[src/rtl/inst_fetch.sv]
// rtl/inst_fetch.sv - 6502 instruction fetch unit: reset vector load, opcode/operand fetch, decoder handshake
module inst_fetch #(
  parameter logic [15:0] RESET_VEC = 16'hFFFC
) (
  input  logic        clk,
  input  logic        rst_n,
  output logic        mem_rd,
  output logic [15:0] mem_addr,
  input  logic [7:0]  mem_rdata,
  input  logic        mem_ready,
  output logic        inst_valid,
  input  logic        inst_ready,
  output logic [7:0]  inst_opcode,
  output logic [7:0]  inst_op1,
  output logic [7:0]  inst_op2,
  output logic [1:0]  inst_len,
  output logic [15:0] inst_pc,
  input  logic        pc_load,
  input  logic [15:0] pc_load_addr
);

  typedef enum logic [2:0] {VEC_LO, VEC_HI, OPC, OP1, OP2, HOLD} state_t;

  state_t      state_q, state_d;
  logic [15:0] pc_q, pc_d;
  logic        inst_valid_q, inst_valid_d;
  logic [7:0]  inst_opcode_q, inst_opcode_d;
  logic [7:0]  inst_op1_q, inst_op1_d;
  logic [7:0]  inst_op2_q, inst_op2_d;
  logic [1:0]  inst_len_q, inst_len_d;
  logic [15:0] inst_pc_q, inst_pc_d;
  logic        mem_fire;
  logic [1:0]  new_len;

  // Instruction length from the 6502 opcode grid: cc = op[1:0], bbb = op[4:2].
  function automatic logic [1:0] calc_len(input logic [7:0] op);
    logic [1:0] cc;
    logic [2:0] bbb;
    logic [1:0] len;
    cc  = op[1:0];
    bbb = op[4:2];
    len = 2'd1;
    if (cc == 2'b01) begin
      if (bbb == 3'b011 || bbb == 3'b110 || bbb == 3'b111) len = 2'd3;
      else len = 2'd2;
    end else if (cc != 2'b11) begin
      case (bbb)
        3'b000: begin
          if (op == 8'h20) len = 2'd3;
          else if (op[7]) len = 2'd2;
          else len = 2'd1;
        end
        3'b001, 3'b101: len = 2'd2;
        3'b011, 3'b111: len = 2'd3;
        3'b100: len = (cc == 2'b00) ? 2'd2 : 2'd1;
        default: len = 2'd1;
      endcase
    end
    return len;
  endfunction

  // Read request comes from registered state only; rst_n gating keeps it low during reset.
  assign mem_rd   = rst_n && (state_q != HOLD);
  assign mem_addr = (state_q == VEC_LO) ? RESET_VEC :
                    (state_q == VEC_HI) ? RESET_VEC + 16'd1 : pc_q;
  assign mem_fire = mem_rd && mem_ready;
  assign new_len  = calc_len(mem_rdata);

  always_comb begin
    state_d       = state_q;
    pc_d          = pc_q;
    inst_valid_d  = inst_valid_q;
    inst_opcode_d = inst_opcode_q;
    inst_op1_d    = inst_op1_q;
    inst_op2_d    = inst_op2_q;
    inst_len_d    = inst_len_q;
    inst_pc_d     = inst_pc_q;
    case (state_q)
      VEC_LO: if (mem_fire) begin
        pc_d[7:0] = mem_rdata;
        state_d   = VEC_HI;
      end
      VEC_HI: if (mem_fire) begin
        pc_d[15:8] = mem_rdata;
        state_d    = OPC;
      end
      OPC: if (mem_fire) begin
        inst_opcode_d = mem_rdata;
        inst_pc_d     = pc_q;
        pc_d          = pc_q + 16'd1;
        inst_op1_d    = 8'h00;
        inst_op2_d    = 8'h00;
        inst_len_d    = new_len;
        if (new_len == 2'd1) begin
          state_d      = HOLD;
          inst_valid_d = 1'b1;
        end else begin
          state_d = OP1;
        end
      end
      OP1: if (mem_fire) begin
        inst_op1_d = mem_rdata;
        pc_d       = pc_q + 16'd1;
        if (inst_len_q == 2'd2) begin
          state_d      = HOLD;
          inst_valid_d = 1'b1;
        end else begin
          state_d = OP2;
        end
      end
      OP2: if (mem_fire) begin
        inst_op2_d   = mem_rdata;
        pc_d         = pc_q + 16'd1;
        state_d      = HOLD;
        inst_valid_d = 1'b1;
      end
      HOLD: if (inst_ready) begin
        inst_valid_d = 1'b0;
        state_d      = OPC;
      end
      default: state_d = VEC_LO;
    endcase
    // A redirect overrides any read completing on the same edge; the vector load cannot be redirected.
    if (pc_load && state_q != VEC_LO && state_q != VEC_HI) begin
      pc_d          = pc_load_addr;
      state_d       = OPC;
      inst_valid_d  = 1'b0;
      inst_opcode_d = (state_q == OPC) ? inst_opcode_q : inst_opcode_d;
      inst_op1_d    = (state_q == OP1) ? inst_op1_q : inst_op1_d;
      inst_op2_d    = (state_q == OP2) ? inst_op2_q : inst_op2_d;
      inst_len_d    = (state_q == OPC) ? inst_len_q : inst_len_d;
      inst_pc_d     = (state_q == OPC) ? inst_pc_q : inst_pc_d;
    end
  end

  always_ff @(posedge clk or negedge rst_n) begin
    if (!rst_n) begin
      state_q       <= VEC_LO;
      pc_q          <= 16'h0000;
      inst_valid_q  <= 1'b0;
      inst_opcode_q <= 8'h00;
      inst_op1_q    <= 8'h00;
      inst_op2_q    <= 8'h00;
      inst_len_q    <= 2'd1;
      inst_pc_q     <= 16'h0000;
    end else begin
      state_q       <= state_d;
      pc_q          <= pc_d;
      inst_valid_q  <= inst_valid_d;
      inst_opcode_q <= inst_opcode_d;
      inst_op1_q    <= inst_op1_d;
      inst_op2_q    <= inst_op2_d;
      inst_len_q    <= inst_len_d;
      inst_pc_q     <= inst_pc_d;
    end
  end

  assign inst_valid  = inst_valid_q;
  assign inst_opcode = inst_opcode_q;
  assign inst_op1    = inst_op1_q;
  assign inst_op2    = inst_op2_q;
  assign inst_len    = inst_len_q;
  assign inst_pc     = inst_pc_q;

endmodule
[config.mk]
export PLATFORM = ihp-sg13g2
export DESIGN_NAME = inst_fetch
export DESIGN_NICKNAME = d
export VERILOG_FILES = /design/src/rtl/inst_fetch.sv
export SDC_FILE = /design/constraint.sdc
export NUM_CORES = 1
export LEC_CHECK = 0
export BUFFER_PORTS_ARGS = -buffer_cell sg13g2_buf_2
export CORE_AREA = 20 20 146 149
export DETAILED_ROUTE_END_ITERATION = 16
export DIE_AREA = 0 0 166 169
export PLACE_DENSITY = 0.59
export SLEW_MARGIN = 20
export SYNTH_ARGS = -nofsm -noshare
export SYNTH_HDL_FRONTEND = slang
export SYNTH_SLANG_ARGS = --single-unit
[constraint.sdc]
create_clock -name clk -period 3.6 [get_ports clk]
set_clock_uncertainty 0.2 [all_clocks]
set_input_delay 0.36 -clock clk [delete_from_list [all_inputs] [get_ports clk]]
set_output_delay 0.36 -clock clk [all_outputs]
set_load 0.01 [all_outputs]
==> impl_metrics.tcl <==
set metrics [dict create \
    status "complete, but fails checks" \
    violations "fanout limit" \
    rsz0062_at_grt "false" \
    metal2Wirelength_um 7260 \
    synth.avg_cell_area_um2 15.7 \
    r2r_slack_ns 1.78 \
    synth_nets 421 \
    coreArea_mm2 0.0157 \
    syn_inst 392 \
    crit_slowest_cell "nor2b_1" \
    fin_hold_ws_ns 0.0216 \
    post-route-min-period_ns 2.12 \
    final_common_cell "buf_2" \
    powerDensity_mw_per_mm2 399 \
    worstSetupEndpointType "output port" \
    most-common-layout-cells "buf_2, o21ai_1, dfrbpq_1" \
    grt_max_degree 17 \
    max-cap-violations 0 \
    crit_type "reg -> out" \
    postRouteAntennaNets 0 \
    peakVddDrop_mv 7.31 \
    die_x_um 166 \
    drv_fanout 1 \
    drt_first_iter_violations 158 \
    crit-reg2reg-launch "pc_q[1]$_DFFE_PN0P_" \
    min_path_type "in -> reg" \
    ff2ff_path_depth 6 \
    crit_path_end "mem_addr[0]" \
    clkTransAtPathRegs_ns 0.03 \
    die_area_mm2 0.0281 \
    postCtsSetupBuffers 0 \
    path_max_fanout 8 \
    clockBufferDepth 2 \
    drt_drc_violations_left 0 \
    antenna_found_initial 0 \
    fin_ws_ns 1.48 \
    cts_resized 0 \
    cts_tree "built" \
    hold_buffers 0 \
    ys_types 32 \
    cts_root_buf "buf_4" \
    row_count 33 \
    hold_viol_final 0 \
    dieHeight_um 169 \
    fin_crit_sh_pct 59.0 \
    clkSinkCount 62 \
    ys_ff_latch 62 \
    clkLatencyLatePin_ns 0.33 \
    maxSlewViolCount 0 \
    pin_count 89 \
    setup_viol_count_final 0 \
    yosysWarnings 1 \
    fmax_mhz 471 \
    register_area_mm2 0.00304 \
    metal3_length_um 6870 \
    track_usage_pct 6.98 \
    ys_seq_area_share_pct 49.3 \
    startpoint "state_q[0]$_DFFE_PN0P_" \
    final_nets 539 \
    cp_cell_sequence "buf_1, buf_1, nor2b_1, and2_1, a21o_1, buf_2" \
    required_ns 3.04 \
    drive_above_1_share_pct 22.0 \
    total_leakage_power_nw 550 \
    synth_area_mm2 0.00616 \
    grt_overflow 0 \
    multi_input_area_mm2 0.00276 \
    firstDrtPassIters 4 \
    metal4_length_um 549 \
    fin_tns_setup_ns 0 \
    place_ws_ns 1.67 \
    h-tree-depth 4 \
    arrival_ns 1.56 \
    n_fill_cell 980 \
    taps 0 \
    place_congestion 0.536 \
    utilization_pct 47.2 \
    critPathMaxStageDelay_ns 0.26 \
    syn_to_final_growth_pct 20.1 \
    wire_per_inst_um 28.8 \
    grt_pass1_wl_um 21900 \
    initial_core_util_pct 39.3 \
    antenna_cells 0 \
    drt_wl_total_um 14700 \
    vias 3166 \
    grt_pass1_vias 3207 \
    slew-limit-headroom_pct 85.9 \
    port_buffers 88 \
    startpoint_type "flop" \
    regToRegEndpoint "pc_q[14]$_DFFE_PN0P_" \
    cts_buffers 17 \
    path_common_cell "buf_1" \
    via_per_inst 6.21 \
    tightest_slew_ns 0.353 \
    dp_hpwl_um 11600 \
]
==> registers in the layout (all words and copies together) (netlist names) <==
name	count
inst_len	2
inst_op1	8
inst_op2	8
inst_opcode	8
inst_pc	16
inst_valid	1
pc_q	16
state_q	3
==> synth_stat cells (all sizes together) <==
cell type	number	area [um^2]
a21o	5	63.5
a21oi	17	154
a221oi	6	87.1
a22oi	12	130
and2	6	54.4
and4	1	14.5
buf	28	247
dfrbpq	62	3040
inv	21	114
mux2	19	347
nand2	54	392
nand2b	13	118
nand3	22	200
nand4	9	98.0
nor2	22	167
nor2b	4	36.3
nor3	8	79.8
nor4	2	32.7
o21ai	65	590
or2	6	56.2
or3	2	27.2
xnor2	6	87.1
xor2	2	29.0
==> metrics by stage <==
stage	area [um^2]	power (mW)	instances
4_1_cts	7400	2.98	510
6_report	7400	2.95	510
5_1_grt	7400	3.13	510
2_1_floorplan	6160	2.05	392
3_5_place_dp	7000	2.44	491
3_3_place_gp	7000	2.43	491
==> per-layer routing <==
layer | global-route usage [%] | part of all wire (%) | vias to the layer above
Metal4 | 0.114 | 3.7 | 0
Metal1 | - | - | 1643
Metal5 | 0 | 0 | -
Metal2 | 17.0 | 49 | 1436
Metal3 | 11.5 | 47 | 87
==> power by group <==
part	internal (mW)	switching (mW)	total [mW]
sequential	1.34	0.151	1.49
combinational	0.420	0.508	0.928
clock	0.336	0.196	0.533
total	2.10	0.855	2.95
==> critical path, delay by kind of cell (launching register included) <==
family / cells / cell delay (ns)
AOI/OAI and AO/OA: 1 / 0.10
buffers and inverters: 3 / 0.43
DFF: 1 / 0.25
and+or+nand+nor: 2 / 0.46
==> how the worst min path moves through the flow <==
stage / slack [ns] / to / cells past startpoint / start
2_1_floorplan: 0.09 / inst_op1[0]$_DFFE_PN0P_ / 2 / inst_op1[0]$_DFFE_PN0P_
3_3_place_gp: 0.07 / inst_op1[6]$_DFFE_PN0P_ / 2 / inst_op1[6]$_DFFE_PN0P_
3_5_place_dp: 0.08 / inst_op1[1]$_DFFE_PN0P_ / 2 / inst_op1[1]$_DFFE_PN0P_
4_1_cts: 0.002 / pc_q[8]$_DFFE_PN0P_ / 3 / pc_load_addr[8]
5_1_grt: 0.007 / pc_q[8]$_DFFE_PN0P_ / 3 / pc_load_addr[8]
6_report: 0.02 / pc_q[9]$_DFFE_PN0P_ / 3 / pc_load_addr[9]
==> layout make-up <==
class                      instances  area share (%)
multi-input combinational        281            37.3
timing repair buffer             127            14.6
clock inverter                     2           0.147
clock buffer                      17            5.30
inverter                          21            1.54
sequential                        62            41.0
==> kinds of logic after synthesis <==
group	Yosys count	share of synthesized area, %
xor gates and xnor gates	8	1.88
DFF	62	49.3
muxes	19	5.62
AOI/OAI and AO/OA	105	16.6
buffers and inverters	49	5.86
and+or+nand+nor	149	20.7
(Power assumes the default switching activity.)
